File: config.mk
export PLATFORM = ihp-sg13g2
export DESIGN_NAME = ex_issue
export DESIGN_NICKNAME = d
export VERILOG_FILES = /design/src/rtl/ex_pkg.sv /design/src/rtl/ex_issue_decode.sv /design/src/rtl/ex_issue.sv
export SDC_FILE = /design/constraint.sdc
export NUM_CORES = 1
export LEC_CHECK = 0
export ABC_AREA = 1
export BUFFER_PORTS_ARGS = -buffer_cell sg13g2_buf_2
export CAP_MARGIN = 40
export CORE_MARGIN = 20
export CORE_UTILIZATION = 25
export CTS_CLUSTER_DIAMETER = 120
export DETAILED_ROUTE_END_ITERATION = 12
export PLACE_DENSITY_LB_ADDON = 0.2
export REMOVE_ABC_BUFFERS = 1
export SLEW_MARGIN = 25
export SYNTH_ARGS = -nofsm -noshare
export SYNTH_HDL_FRONTEND = slang
export SYNTH_SLANG_ARGS = --single-unit
File: constraint.sdc
create_clock -name clk -period 3 [get_ports clk]
set_input_delay 0.3 -clock clk [delete_from_list [all_inputs] [get_ports clk]]
set_output_delay 0.3 -clock clk [all_outputs]
set_load 0.01 [all_outputs]
File: src/rtl/ex_pkg.sv
// rtl/ex_pkg.sv - shared RV32 opcode and ALU opcode constants plus the issue payload type
package ex_pkg;

    localparam logic [6:0] OP_R     = 7'b0110011;
    localparam logic [6:0] OP_I     = 7'b0010011;
    localparam logic [6:0] F7_BASE  = 7'b0000000;
    localparam logic [6:0] F7_ALT   = 7'b0100000;

    typedef enum logic [3:0] {
        ALU_ADD = 4'b0000,
        ALU_SUB = 4'b0001,
        ALU_AND = 4'b0010,
        ALU_OR  = 4'b0100,
        ALU_XOR = 4'b1000,
        ALU_SRL = 4'b1001,
        ALU_SLL = 4'b1010
    } alu_op_e;

    // Everything the ALU needs for one instruction, kept together so the
    // output register and the skid entry are the same shape.
    typedef struct packed {
        logic [31:0] a;
        logic [31:0] b;
        logic [3:0]  ctrl;
        logic [4:0]  rd;
        logic        we;
        logic        illegal;
    } issue_t;

endpackage

File: src/rtl/ex_issue_decode.sv
// rtl/ex_issue_decode.sv - combinational RV32 R/I ALU decode to operands and ALU opcode
// Ports: instr_i/rs1_i/rs2_i in; a_o/b_o operands, ctrl_o ALU opcode, rd_o, we_o, illegal_o out.
module ex_issue_decode
    import ex_pkg::*;
(
    input  logic [31:0] instr_i,
    input  logic [31:0] rs1_i,
    input  logic [31:0] rs2_i,
    output logic [31:0] a_o,
    output logic [31:0] b_o,
    output logic [3:0]  ctrl_o,
    output logic [4:0]  rd_o,
    output logic        we_o,
    output logic        illegal_o
);

    logic [6:0]  opcode;
    logic [6:0]  funct7;
    logic [2:0]  funct3;
    logic [31:0] imm_s;
    logic [31:0] shamt;
    logic [31:0] b_raw;
    alu_op_e     op;
    logic        legal;
    logic        unused_rs1_idx;

    assign opcode = instr_i[6:0];
    assign funct3 = instr_i[14:12];
    assign funct7 = instr_i[31:25];
    assign imm_s  = {{20{instr_i[31]}}, instr_i[31:20]};
    assign shamt  = {27'd0, instr_i[24:20]};

    // Register indices are resolved upstream; only the data arrives here.
    assign unused_rs1_idx = ^instr_i[19:15];

    always_comb begin
        legal = 1'b0;
        op    = ALU_ADD;
        b_raw = rs2_i;
        case (opcode)
            OP_R: begin
                if (funct7 == F7_BASE) begin
                    legal = 1'b1;
                    case (funct3)
                        3'b000:  op = ALU_ADD;
                        3'b111:  op = ALU_AND;
                        3'b110:  op = ALU_OR;
                        3'b100:  op = ALU_XOR;
                        3'b101:  op = ALU_SRL;
                        3'b001:  op = ALU_SLL;
                        default: legal = 1'b0;
                    endcase
                end else if (funct7 == F7_ALT && funct3 == 3'b000) begin
                    legal = 1'b1;
                    op    = ALU_SUB;
                end
            end
            OP_I: begin
                legal = 1'b1;
                b_raw = imm_s;
                case (funct3)
                    3'b000: op = ALU_ADD;
                    3'b111: op = ALU_AND;
                    3'b110: op = ALU_OR;
                    3'b100: op = ALU_XOR;
                    // Shift-immediates take a 5-bit shamt; a nonzero funct7
                    // (SRAI or junk) is not supported.
                    3'b001: begin
                        op    = ALU_SLL;
                        b_raw = shamt;
                        legal = (funct7 == F7_BASE);
                    end
                    3'b101: begin
                        op    = ALU_SRL;
                        b_raw = shamt;
                        legal = (funct7 == F7_BASE);
                    end
                    default: legal = 1'b0;
                endcase
            end
            default: legal = 1'b0;
        endcase
    end

    assign a_o       = legal ? rs1_i : 32'd0;
    assign b_o       = legal ? b_raw : 32'd0;
    assign ctrl_o    = legal ? op : ALU_ADD;
    assign rd_o      = instr_i[11:7];
    assign we_o      = legal && (rd_o != 5'd0);
    assign illegal_o = !legal;

endmodule

File: src/rtl/ex_issue.sv
// rtl/ex_issue.sv - execute issue stage: decode, register ALU operands, count issued instructions
// Ports: clk, rst (sync active-high), flush; in_valid/in_ready/in_instr/in_rs1_data/in_rs2_data upstream;
// out_valid/out_ready/out_a/out_b/out_alu_ctrl/out_rd/out_we/out_illegal downstream; issue_cnt.
// Build option: EX_ISSUE_SKID_EN adds a one-entry skid buffer and a registered in_ready.
module ex_issue
    import ex_pkg::*;
#(
    parameter int CNT_W = 16
) (
    input  logic             clk,
    input  logic             rst,
    input  logic             flush,
    input  logic             in_valid,
    output logic             in_ready,
    input  logic [31:0]      in_instr,
    input  logic [31:0]      in_rs1_data,
    input  logic [31:0]      in_rs2_data,
    output logic             out_valid,
    input  logic             out_ready,
    output logic [31:0]      out_a,
    output logic [31:0]      out_b,
    output logic [3:0]       out_alu_ctrl,
    output logic [4:0]       out_rd,
    output logic             out_we,
    output logic             out_illegal,
    output logic [CNT_W-1:0] issue_cnt
);

    logic [31:0] dec_a;
    logic [31:0] dec_b;
    logic [3:0]  dec_ctrl;
    logic [4:0]  dec_rd;
    logic        dec_we;
    logic        dec_illegal;
    issue_t      dec;

    issue_t           out_q, out_d;
    logic             out_valid_q, out_valid_d;
    logic [CNT_W-1:0] cnt_q, cnt_d;
    logic             in_fire;
    logic             out_fire;

    ex_issue_decode u_decode (
        .instr_i   (in_instr),
        .rs1_i     (in_rs1_data),
        .rs2_i     (in_rs2_data),
        .a_o       (dec_a),
        .b_o       (dec_b),
        .ctrl_o    (dec_ctrl),
        .rd_o      (dec_rd),
        .we_o      (dec_we),
        .illegal_o (dec_illegal)
    );

    assign dec = '{a: dec_a, b: dec_b, ctrl: dec_ctrl, rd: dec_rd,
                   we: dec_we, illegal: dec_illegal};

`ifdef EX_ISSUE_SKID_EN
    issue_t skid_q, skid_d;
    logic   skid_valid_q, skid_valid_d;
    logic   in_ready_q, in_ready_d;

    // Registered ready breaks the out_ready -> in_ready path; the skid entry
    // absorbs the one instruction that may arrive while the output stalls.
    assign in_ready = in_ready_q;
`else
    assign in_ready = !out_valid_q || out_ready;
`endif

    assign in_fire  = in_valid && in_ready;
    assign out_fire = out_valid_q && out_ready;

    always_comb begin
        out_d       = out_q;
        out_valid_d = out_valid_q;
        cnt_d       = cnt_q + CNT_W'(out_fire);
`ifdef EX_ISSUE_SKID_EN
        skid_d       = skid_q;
        skid_valid_d = skid_valid_q;
        if (!out_valid_q || out_fire) begin
            // Skid is older than anything on the input, so it goes first;
            // in_ready is low whenever skid is full, so no input competes.
            if (skid_valid_q) begin
                out_d        = skid_q;
                out_valid_d  = 1'b1;
                skid_valid_d = 1'b0;
            end else begin
                out_valid_d = in_fire;
                if (in_fire) begin
                    out_d = dec;
                end
            end
        end else if (in_fire) begin
            skid_d       = dec;
            skid_valid_d = 1'b1;
        end
        if (flush) begin
            out_valid_d  = 1'b0;
            skid_valid_d = 1'b0;
        end
        in_ready_d = !skid_valid_d;
`else
        if (in_fire) begin
            out_d       = dec;
            out_valid_d = 1'b1;
        end else if (out_fire) begin
            out_valid_d = 1'b0;
        end
        if (flush) begin
            out_valid_d = 1'b0;
        end
`endif
    end

    always_ff @(posedge clk) begin
        if (rst) begin
            out_q        <= '0;
            out_valid_q  <= 1'b0;
            cnt_q        <= '0;
`ifdef EX_ISSUE_SKID_EN
            skid_q       <= '0;
            skid_valid_q <= 1'b0;
            in_ready_q   <= 1'b1;
`endif
        end else begin
            out_q        <= out_d;
            out_valid_q  <= out_valid_d;
            cnt_q        <= cnt_d;
`ifdef EX_ISSUE_SKID_EN
            skid_q       <= skid_d;
            skid_valid_q <= skid_valid_d;
            in_ready_q   <= in_ready_d;
`endif
        end
    end

    assign out_valid    = out_valid_q;
    assign out_a        = out_q.a;
    assign out_b        = out_q.b;
    assign out_alu_ctrl = out_q.ctrl;
    assign out_rd       = out_q.rd;
    assign out_we       = out_q.we;
    assign out_illegal  = out_q.illegal;
    assign issue_cnt    = cnt_q;

endmodule

Word level (Yosys, flattened, before mapping)
Cells that the tools add are included.

$add $sub $neg: 1. Eq/ne operators: 8. Muxes and demuxes: 16. Reduce and logical (&&, ||, !) cells: 15.

Operators with widths (number): $mux 32 (4); $pmux 4 s5 (1); $add 16x1->16 (1); $eq 7x6->1 const B (2); $eq 3x3->1 const B (4); $mux 4 (2); $pmux 4 s2 (1); $eq 7x5->1 const B (1); $logic_not 7->1 (1); $mux 1 (6); $reduce_or 6->1 (1); $reduce_bool 5->1 (1); $logic_and 1x1->1 (4); $pmux 1 s2 (2); $reduce_or 2->1 (2); $reduce_or 4->1 (1); $eq 3x1->1 const B (1); $logic_not 3->1 (1); $logic_not 1->1 (2); $reduce_bool 2->1 (1); $logic_or 1x1->1 (1).

Register bits after elaboration: 92. Output and inout bits: 93.

Depth between registers and ports, before layout
Gate-level depths: netlist of the first run.

Word-level depth: 6. Gate-level depth with buffers: 14. Gate-level depth less buffers: 13.

Cells and area by module
From an unflattened synthesis of the first run, not the netlist that was laid out.

Cells, all modules: 595. Area total of the unflattened synthesis: 8672.8 µm².

By module, submodules not included: ex_issue (times used 1, cells each 414, area an instance 7039.9 µm², seq. area each 4507.0 µm²); ex_issue_decode (times used 1, cells each 181, area an instance 1633.0 µm², seq. area each 0.0 µm²).

Least setup slack after synthesis of the first run
OpenSTA, ideal clock, no wires.

Path kind: in2reg. Start: in out_ready. End: reg cnt_q[15] (netlist: issue_cnt[15]). Data arrival time: 1.437 ns. Data required time: 2.880 ns. Setup slack: 1.443 ns. Stages on the path: 9. Cells stage by stage: nand3_1 nor3_2 nand4_1 nor3_2 nand4_1 nor3_2 nand3_1 nand2b_2 nor2b_2.

Cells in the longest elaborated chain, start to end: 2.

Ends and longest elaborated chain: start: declaration (RTL line ex_issue.sv:19) `input logic out_ready,`; $logic_and 1x1->1 (RTL line ex_issue.sv:71) `assign out_fire = out_valid_q && out_ready;`; $add 16x1->16 (RTL line ex_issue.sv:76) `cnt_d = cnt_q + CNT_W'(out_fire);`; end signal: assignment (RTL line ex_issue.sv:128) `cnt_q <= cnt_d;`; end: declaration (RTL line ex_issue.sv:39) `logic [CNT_W-1:0] cnt_q, cnt_d;`.

No other way between the ends. A chain may end at the register's enable or synchronous reset.

Worst setup path in the final report of the first run
Start: reg out_valid_q (netlist: out_valid). End: reg out_q, in the netlist out_b[25].

Cells in the longest elaborated chain, start to end: 3.

Ends and longest elaborated chain: start: declaration (RTL line ex_issue.sv:38) `logic out_valid_q, out_valid_d;`; start signal: assignment (RTL line ex_issue.sv:127) `out_valid_q <= out_valid_d;`; $logic_not 1->1 (RTL line ex_issue.sv:67) `assign in_ready = !out_valid_q || out_ready;`; $logic_or 1x1->1 (RTL line ex_issue.sv:67); $logic_and 1x1->1 (RTL line ex_issue.sv:70) `assign in_fire = in_valid && in_ready;`; end signal: assignment (RTL line ex_issue.sv:126) `out_q <= out_d;`; end: declaration (RTL line ex_issue.sv:37) `issue_t out_q, out_d;`.

No other way between the ends.

==> summary.md, run 1 <==
| Metric | Value |
|---|---|
| Post-CTS Setup Inserts | 0 |
| Yosys cell types | 25 |
| Critical path type | reg2reg |
| Synth area leaders | dfrbpq_1, a21oi_1, nand2_1 |
| Sw Share | 15.4% |
| Leakage | 1170 nW |
| Synth warn | 1 |
| Final Cell Area | 10700 sq um |
| Synth Flop Type | dfrbpq_1 |
| CP Data Required Time | 3.17 ns |
| Die X | 212 microns |
| Max-slew headroom at the worst pin | 85.8% |
| Top-count cell post-synth | dfrbpq_1 |
| Peak supply drop | 5780 uV |
| Mapped Area | 7420 sq um |
| Root buffer cell | buf_8 |
| Fmax | 531 MHz |
| GRT Util Overall | 5.92% |
| DR DRC count | 0 |
| Total power | 2.99 mW |
| Power Density | 280 nW/um^2 |
| Routed wl Metal3 | 9190 microns |
| Final setup viols | 0 |
| Post-DRT Antenna Nets | 0 |
| Failing checks | max-fanout violations |
| Clk sinks | 92 |
| Diode count | 0 |
| Die H | 212 microns |
| Synth top area share | 60.7% |
| Max-fanout violation count | 1 |
| Reg area | 4510 sq um |
| Combinational power share | 4.0% |
| Psw | 461 uW |
| Clk pwr share | 40.0% |
| Status | finished with violations |
| RSZ-0062 raised after global routing | no |
| CP peak stage delay | 0.29 ns |
| Placed cell area | 9900 sq um |
| Worst path cell trace | nor2b_1, inv_1, nand2_1, inv_1, nand2_2, nor2_2, buf_1, buf_1, o21ai_1, a21oi_1 |
| N_taps | 0 |
| TritonCTS clock tree | built |
| Final RePlAce weighted congestion | 0.569 |
| Hold Crit Depth | 2 |
| Fill count | 1854 |
| Internal power | 2.52 mW |
| Post-route insts no fill | 756 |
| Post-DP HPWL | 16400 microns |
| # rows | 44 |
| Worst Reg2Reg Path Length in Cells | 10 |
| Post-cts sizing count | 0 |
| Htree depth | 4 |
| Vias in the first global route | 4140 |
| First-pass DRT Iterations | 4 |
| Area delta synth->final | 43.8% |
| Nature of the critical path endpoint | flip-flop |
| Post-DR wirelength/cell | 26.3 microns |
| Sequential area share after synthesis | 60.7% |
| Number of nets in the layout | 855 |
| Largest net degree at the start of global routing | 17 |
| Vias per cell | 4.99 |
| Post-synth top cells | dfrbpq_1, nand2_1, a21oi_1, nor2_1, o21ai_1 |
| Post-synth top area cell | dfrbpq_1 |
| Worst slew pin tran | 0.357 ns |
| HP Class | in2reg |
| Clock slew at reported path FFs | 0.03 ns |
| CTS hold repair buffers | 0 |
| Mapped Avg Cell Area | 16.9 sq um |
| Crit-path max FO | 8 |
| Setup TNS | 0 ns |
| Metal2 WL | 10600 microns |
| Num CTS Buffers | 17 |
| Worst skew pair latency | 0.29 ns |
| Sequential share of power | 56.0% |
| Starting Density | 26.0% |
| Multi-input gate area | 2540 sq um |
| Signal arrival time at the worst endpoint | 2.05 ns |
| Clock period minus worst slack | 1.88 ns |
| Share of cells above drive strength 1 | 28.6% |
| Critical Path Slowest Stage Cell | nand2_1 |
| Grt ovf | 0 |
| CP Launch Type | flip-flop |
| Worst Skew | 0.00235 ns |
| Final period util | 62.7% |
| Max cap viols | 0 |
| IO Count | 194 |
| Total Wirelength | 19800 microns |
| Syn Inst Count | 439 |
| Final core occ | 37.3% |
| First-pass GRT wire length | 29500 microns |
| Vias | 3769 |
| Max-slew violations | 0 |
| Register bit total from synthesis | 92 |
| Core area | 28600 sq um |
| Detailed Route Iter0 Violations | 147 |
| Metal4 routed WL | 65 microns |
| Die area | 45100 sq um |
| IO buf count | 188 |
| Placed Instances | 735 |
| Hold violation total from the final report | 0 |
| Initial antenna violation count | 0 |
| Maximum clock path buffer count | 2 |
-- worst paths after layout --
kind	start	to	slack, ns
min	flush	out_valid	0.13
max	out_valid	out_b[25]	1.12
min reg2reg	out_rd[0]	out_rd[0]	0.29
max reg2reg	out_valid	out_b[25]	1.12
-- state kept, by name (all words and copies together) (netlist names) --
register,count
out_valid,1
out_illegal,1
out_b,32
out_rd,5
issue_cnt,16
out_alu_ctrl,4
out_we,1
out_a,32
-- worst max-delay path, delay by kind of cell (launching register included) --
kind / cells / cell delay [ns]
and+or+nand+nor: 4 / 0.69
buffers and inverters: 4 / 0.69
DFF: 1 / 0.20
AOI/OAI and AO/OA: 2 / 0.17
-- stage by stage --
step	worst slack (ns)	hold WS [ns]
final	1.12	0.126
after global routing	0.759	0.101
after CTS	1.04	0.105
after detailed placement	0.799	0.280
after global placement	0.828	0.278
after floorplan	0.518	0.291
-- cells in the final DEF, fill, tap and decap left out, drive strengths merged, types with 2 or more instances in the layout --
cell	synthesis	routed
nand2b	16	16
dfrbpq	92	92
nor2	55	55
a21oi	52	52
a21o	2	2
a22oi	31	31
tiehi	1	92
o21ai	37	37
inv	29	33
nor2b	3	3
nand2	64	64
nand3	3	3
nand4	5	5
buf	27	249
nor3	19	19
-- metal layers --
layer,part of all wire [%],GRT usage (%),up-vias
Metal1,-,-,2090
Metal2,53,13.8,1653
Metal3,46,10.2,24
Metal4,0.33,0,2
Metal5,0.071,0,-
-- power by group through the flow --
stage	clock network, mW	logic (mW)	registers [mW]
floorplan	0	0.0364	1.69
global placement	0	0.118	1.69
detailed placement	0	0.119	1.69
CTS	1.23	0.120	1.67
global route	1.27	0.135	1.67
finish	1.19	0.119	1.67
-- cell type report --
class / instances / area share [%]
clock buffers: 17 / 7.02
multi-input cells: 290 / 23.8
repair buffers: 232 / 19.0
tie cells: 92 / 6.26
flip-flops and latches: 92 / 42.2
inverters: 29 / 1.51
clock inverters: 4 / 0.204
-- logic make-up (layout without fill, tap and decap cells) --
group                  after synthesis  in the layout  synth area share, %
and+or+nand+nor                    168            168                 18.5
AOI/OAI and AO/OA                  122            122                 15.8
DFF                                 92             92                 60.7
buffers and inverters               56            282                 4.96
other                                1             92               0.0978
Note: power is estimated with default switching activity, not from simulation.
==> run 2: changes to the inputs <==
- clock period: 3 -> 1.7 ns (I/O delays scaled with it)
==> run 2 against run 1 <==
Against the previous run: the run still ends with max-fanout violations unresolved; power increased by 76%; worst hold slack got worse by 0.080 ns; global-route usage about the same; final area increased by 2.3%; clock power increased by 76%; critical path type unchanged; largest power group unchanged; highest routed layer is now Metal4.
==> summary.md, run 2 (synthesis gave the netlist of run 1 again) <==
| Metric | Value |
|---|---|
| Detailed Route Iter0 Violations | 130 (-12%) |
| Max cap viols | 0 (unchanged) |
| Sequential share of power | 56.2% (+0.2 points) |
| Leakage | 1160 nW (-1.1%) |
| Fmax | 652 MHz (+23%) |
| N_taps | 0 (unchanged) |
| Power Density | 482 nW/um^2 (+72%) |
| IO buf count | 188 (unchanged) |
| Number of nets in the layout | 870 (+1.8%) |
| Total power | 5.26 mW (+76%) |
| Post-DP HPWL | 16500 microns (+0.52%) |
| Initial antenna violation count | 0 (unchanged) |
| Clock slew at reported path FFs | 0.03 ns (about the same) |
| Htree depth | 4 (unchanged) |
| Vias | 3850 (+2.1%) |
| Worst hold margin | 0.0459 ns (-0.0799 ns) |
| Share of cells above drive strength 1 | 29.8% (+1.3 points) |
| First-pass DRT Iterations | 4 (unchanged) |
| Die area | 45100 sq um (unchanged) |
| Area delta synth->final | 47.1% |
| Diode count | 0 (unchanged) |
| Die H | 212 microns (unchanged) |
| Hold violation total from the final report | 0 (unchanged) |
| Maximum clock path buffer count | 2 (unchanged) |
| Max-slew headroom at the worst pin | 90.9% (+5.2 points) |
| Final Cell Area | 10900 sq um (+2.3%) |
| Vias per cell | 4.99 (+0.16%) |
| TritonCTS clock tree | built |
| Sw Share | 15.2% (-0.30 points) |
| Final period util | 90.3% (+28 points) |
| Largest net degree at the start of global routing | 17 (unchanged) |
| Placed Instances | 747 (+1.6%) |
| Core area | 28600 sq um (unchanged) |
| Critical path type | reg2reg |
| Clock period minus worst slack | 1.53 ns (-0.347 ns) |
| Status | finished with violations |
| Worst slew pin tran | 0.227 ns (-0.130 ns) |
| DR DRC count | 0 (unchanged) |
| CP Launch Type | flip-flop |
| Grt ovf | 0 (unchanged) |
| Placed cell area | 10100 sq um (+2.1%) |
| Vias in the first global route | 4061 (-1.9%) |
| Clk sinks | 92 (unchanged) |
| Post-route insts no fill | 771 (+2.0%) |
| Max-fanout violation count | 1 (unchanged) |
| IO Count | 194 (unchanged) |
| Final core occ | 38.2% (+0.86 points) |
| Worst Skew | 0.0116 ns (+0.00924 ns) |
| Most frequent cells in the layout | buf_2, dfrbpq_1, tiehi |
| Internal power | 4.46 mW (+77%) |
| CP Data Required Time | 1.89 ns (-1.28 ns) |
| Post-cts sizing count | 0 (unchanged) |
| Crit-path max FO | 4 (-4) |
| Hold Path Origin | in_instr[8] |
| Psw | 797 uW (+73%) |
| First-pass GRT wire length | 29500 microns (+0.19%) |
| # rows | 44 (unchanged) |
| Final RePlAce weighted congestion | 0.572 (+0.46%) |
| Max-slew violations | 0 (unchanged) |
| Die X | 212 microns (unchanged) |
| CP Launch Point | out_valid |
| Total Wirelength | 19900 microns (+0.32%) |
| Num CTS Buffers | 17 (unchanged) |
| Post-DR wirelength/cell | 25.8 microns (-1.6%) |
| Failing checks | max-fanout violations |
| Nature of the critical path endpoint | flip-flop |
| Clk pwr share | 39.7% (-0.3 points) |
| Starting Density | 26.0% (unchanged) |
| HP Class | in2reg |
| GRT Util Overall | 5.92% (about the same) |
| Final setup viols | 0 (unchanged) |
| Root buffer cell | buf_8 |
| Combinational power share | 4.1% (about the same) |
| Post-DRT Antenna Nets | 0 (unchanged) |
| R2r startpoint | out_valid |
| Peak supply drop | 14800 uV (+160%) |
| Signal arrival time at the worst endpoint | 1.72 ns (-0.33 ns) |
| Commonest non-fill, non-tap cell in the layout | buf_2 |
| Worst skew pair latency | 0.31 ns (+0.02 ns) |
-- run 2: changes by cell type in the layout (fill, tap and decap cells not counted), sizes merged --
cell and delta:
buf +14, dlygate4sd3 +1
-- run 2: layout make-up --
type | instances | area (sq um)
fill | 1871 | 17700
timing repair buffer | 247 | 2270
clock inverter | 4 | 21.8
inverter | 29 | 161
multi-input combinational | 290 | 2540
tie | 92 | 668
sequential | 92 | 4510
clock buffer | 17 | 749
-- run 2: timing repair --
| item | 4_1_cts | 5_1_grt |
|---|---|---|
| endpoints found under the hold margin | 1 | 0 |
| setup buffers | 0 | 2 |
| endpoints found under the setup margin | 0 | 3 |
| hold buffers | 1 | 0 |
-- run 2: worst paths after layout --
kind / to / slack, ns / cells after the start
hold / removal: out_rd[1] / 0.05 / 3
setup / recovery: issue_cnt[15] / 0.17 / 10
hold reg to reg: out_rd[2] / 0.28 / 2
setup reg to reg: issue_cnt[15] / 0.17 / 10
-- run 2: worst max-delay path: stages, from the launching register on --
cell and delay, ns:
dfrbpq_1 0.20, nand3_1 0.15, nor3_2 0.12, nand4_1 0.18, nor3_2 0.13, nand4_1 0.12, buf_2 0.11, nor3_2 0.12
nand3_1 0.14, nand2b_2 0.05, nor2b_2 0.09
-- run 2: power by group through the flow --
stage | Sequential (mW) | Clock (mW) | Combinational (mW)
after floorplan | 2.98 | 0 | 0.0642
after global placement | 2.98 | 0 | 0.210
after detailed placement | 2.98 | 0 | 0.213
after CTS | 2.95 | 2.15 | 0.215
after global routing | 2.95 | 2.25 | 0.242
final | 2.95 | 2.09 | 0.216
-- run 2: routing by layer --
layer | vias to the layer above | GRT usage (%) | share of wire [%] | wire [microns]
Metal4 | 0 | 0 | 0.97 | 193
Metal1 | 2124 | - | - | -
Metal5 | - | 0 | 0 | 0
Metal3 | 31 | 9.87 | 46 | 9210
Metal2 | 1695 | 14.3 | 53 | 10500
-- run 2: stage by stage --
stage / setup TNS, ns / setup slack (ns)
after global placement: 0 / 0.0115
after CTS: 0 / 0.0822
after detailed placement: 0 / 0.0126
after floorplan: -50.03 / -0.732
after global routing: -0.00623 / -0.00623
final: 0 / 0.165
==> run 3: changes to the inputs <==
- CORE_UTILIZATION: 25 -> 44
==> run 3 against run 2 <==
Against the previous run: sequential share of layout area increased by 1.5 points; first-iteration DRC count grew 34%; core utilization is 27 points higher; the run still ends with max-fanout violations unresolved; register-to-register slack hardly changed; global-route usage rose by 2.7 points; critical path depth rose by 1; die area fell by 36%; power is 16% lower; sequential power hardly changed; worst hold slack got worse by 0.032 ns; non-clock buffer count is 2 higher; combinational power is essentially flat.
==> summary.md, run 3 (synthesis gave the netlist of run 1 again) <==
| Metric | Value |
|---|---|
| Max-fanout violation count | 1 (unchanged) |
| Num CTS Buffers | 17 (unchanged) |
| Post-DP HPWL | 15500 microns (-5.6%) |
| Area delta synth->final | 41.9% |
| TritonCTS clock tree | built |
| Detailed Route Iter0 Violations | 174 (+34%) |
| Commonest non-fill, non-tap cell in the layout | buf_2 |
| IO Count | 194 (unchanged) |
| Final Cell Area | 10500 sq um (-3.5%) |
| Starting Density | 45.9% (+20 points) |
| Worst skew pair latency | 0.33 ns (+0.02 ns) |
| Diode count | 0 (unchanged) |
| Sw Share | 15.0% (-0.19 points) |
| WP buf/inv | 2 (+1) |
| Root buffer cell | buf_4 |
| Worst slew pin tran | 0.205 ns (-0.0223 ns) |
| Failing checks | max-fanout violations |
| Power Density | 420 nW/um^2 (-13%) |
| Vias per cell | 5.01 (+0.23%) |
| Placed Instances | 740 (-0.94%) |
| GRT Util Overall | 8.62% (+2.7 points) |
| Critical Path Slowest Stage Cell | dfrbpq_1 |
| Flop-to-flop setup slack | 0.16 ns (about the same) |
| Hold Crit Depth | 3 (unchanged) |
| Max-slew violations | 0 (unchanged) |
| Worst Hold Path EP | out_a[14] |
| Htree depth | 4 (unchanged) |
| Post-cts sizing count | 0 (unchanged) |
| Die area | 28900 sq um (-36%) |
| HP Class | in2reg |
| R2r startpoint | out_valid |
| Peak supply drop | 5510 uV (-63%) |
| Psw | 661 uW (-17%) |
| Total power | 4.42 mW (-16%) |
| Hold violation total from the final report | 0 (unchanged) |
| Placed cell area | 9990 sq um (-1.3%) |
| N_taps | 0 (unchanged) |
| Leakage | 405 nW (-65%) |
| Core area | 16200 sq um (-43%) |
| Vias in the first global route | 4022 (-0.96%) |
| Most frequent cells in the layout | buf_2, dfrbpq_1, tiehi |
| Worst Skew | 0.00346 ns (-0.00813 ns) |
| CP Data Required Time | 1.92 ns (+0.03 ns) |
| Max cap viols | 0 (unchanged) |
| Clk sinks | 92 (unchanged) |
| Critical path type | reg2reg |
| # rows | 33 (-25%) |
| CP Launch Type | flip-flop |
| Die H | 170 microns (-20%) |
| CP peak stage delay | 0.21 ns (about the same) |
| Combinational power share | 4.9% (+0.8 points) |
| Clock period minus worst slack | 1.54 ns (+0.00953 ns) |
| Status | finished with violations |
| CP top delay family | simple AND/OR/NAND/NOR gates |
| Largest net degree at the start of global routing | 17 (unchanged) |
| Crit-path max FO | 4 (unchanged) |
| Final period util | 90.8% (+0.56 points) |
| Fmax | 648 MHz (-0.62%) |
| Final RePlAce weighted congestion | 0.590 (+3.1%) |
| Worst hold margin | 0.0136 ns (-0.0323 ns) |
| First-pass GRT wire length | 27600 microns (-6.6%) |
| Post-DR wirelength/cell | 24.3 microns (-6.1%) |
| Clk pwr share | 28.4% (-11 points) |
| First-pass DRT Iterations | 4 (unchanged) |
| Nature of the critical path endpoint | flip-flop |
| Initial antenna violation count | 0 (unchanged) |
| Sequential share of power | 66.7% (+10 points) |
| Share of cells above drive strength 1 | 29.1% (-0.72 points) |
| Vias | 3869 (+0.49%) |
| RSZ-0062 raised after global routing | no |
| Post-route insts no fill | 773 (+0.26%) |
| Total Wirelength | 18700 microns (-5.8%) |
| Grt ovf | 0 (unchanged) |
| Final core occ | 65.2% (+27 points) |
| Worst path cell trace | nand3_1, nor3_2, nand4_1, nor3_2, nand4_1, buf_2, nor3_2, buf_1, nand4_1, nand2_1, nor2b_2 |
| DR DRC count | 0 (unchanged) |
| Hold Path Origin | in_rs1_data[14] |
| Final setup viols | 0 (unchanged) |
| IO buf count | 188 (unchanged) |
| FF-to-FF End | issue_cnt[15] |
| Clock slew at reported path FFs | 0.04 ns (about the same) |
| Maximum clock path buffer count | 2 (unchanged) |
| Signal arrival time at the worst endpoint | 1.77 ns (+0.05 ns) |
| Post-DRT Antenna Nets | 0 (unchanged) |
| Max-slew headroom at the worst pin | 91.8% (+0.89 points) |
| Internal power | 3.76 mW (-16%) |
| Number of nets in the layout | 872 (+0.23%) |
| Worst Reg2Reg Path Length in Cells | 11 (+1) |
| Die X | 170 microns (-20%) |
[run 3: cell count changes in the layout (fill, tap and decap cells not counted), sizes merged]
cell / before / now
buf: 263 / 261
dlygate4sd3: 1 / 5
[run 3: worst reg2reg max path, stage delays in order, from the launching register on]
cell and delay [ns]:
dfrbpq_1 0.21, nand3_1 0.16, nor3_2 0.12, nand4_1 0.18, nor3_2 0.11, nand4_1 0.10, buf_2 0.11, nor3_2 0.13
buf_1 0.12, nand4_1 0.10, nand2_1 0.07, nor2b_2 0.03
[run 3: repair_timing]
item | 4_1_cts | 5_1_grt
setup buffers | 0 | 7
setup endpoints to repair | 0 | 2
hold endpoints to repair | 4 | 1
hold buffers | 4 | 1
[run 3: how the worst max path moves through the flow]
stage,from,end,cells after the start
after floorplan,out_valid,out_b[11],8
final,out_valid,issue_cnt[15],11
after CTS,out_valid,issue_cnt[15],9
after global placement,in_instr[4],out_b[14],14
after detailed placement,in_instr[4],out_b[24],14
after global routing,out_valid,issue_cnt[15],10
[run 3: power by group through the flow]
stage / combinational [mW] / clock [mW] / sequential, mW
floorplan: 0.0642 / 0 / 2.98
global placement: 0.202 / 0 / 2.98
detailed placement: 0.207 / 0 / 2.98
CTS: 0.213 / 1.29 / 2.95
global route: 0.243 / 1.35 / 2.95
finish: 0.218 / 1.25 / 2.95
[run 3: cell type report]
| cell class | count | area, sq um |
|---|---|---|
| clock inverters | 4 | 21.8 |
| clock buffers | 17 | 392 |
| fillers | 860 | 5630 |
| flip-flops and latches | 92 | 4510 |
| inverters | 29 | 161 |
| tie cells | 92 | 668 |
| repair buffers | 249 | 2240 |
| multi-input cells | 290 | 2540 |
[run 3: metrics by stage]
stage / setup TNS [ns] / setup slack, ns
finish: 0 / 0.156
global route: 0 / 0.00468
CTS: 0 / 0.0713
detailed placement: 0 / 0.0224
global placement: 0 / 0.106
floorplan: -50.03 / -0.732
[run 3: routing by layer]
metal,vias up,track usage [%],wire [microns]
Metal1,2128,-,-
Metal2,1677,22.5,10400
Metal3,64,12.9,8010
Metal5,-,0,0
Metal4,0,0.160,338
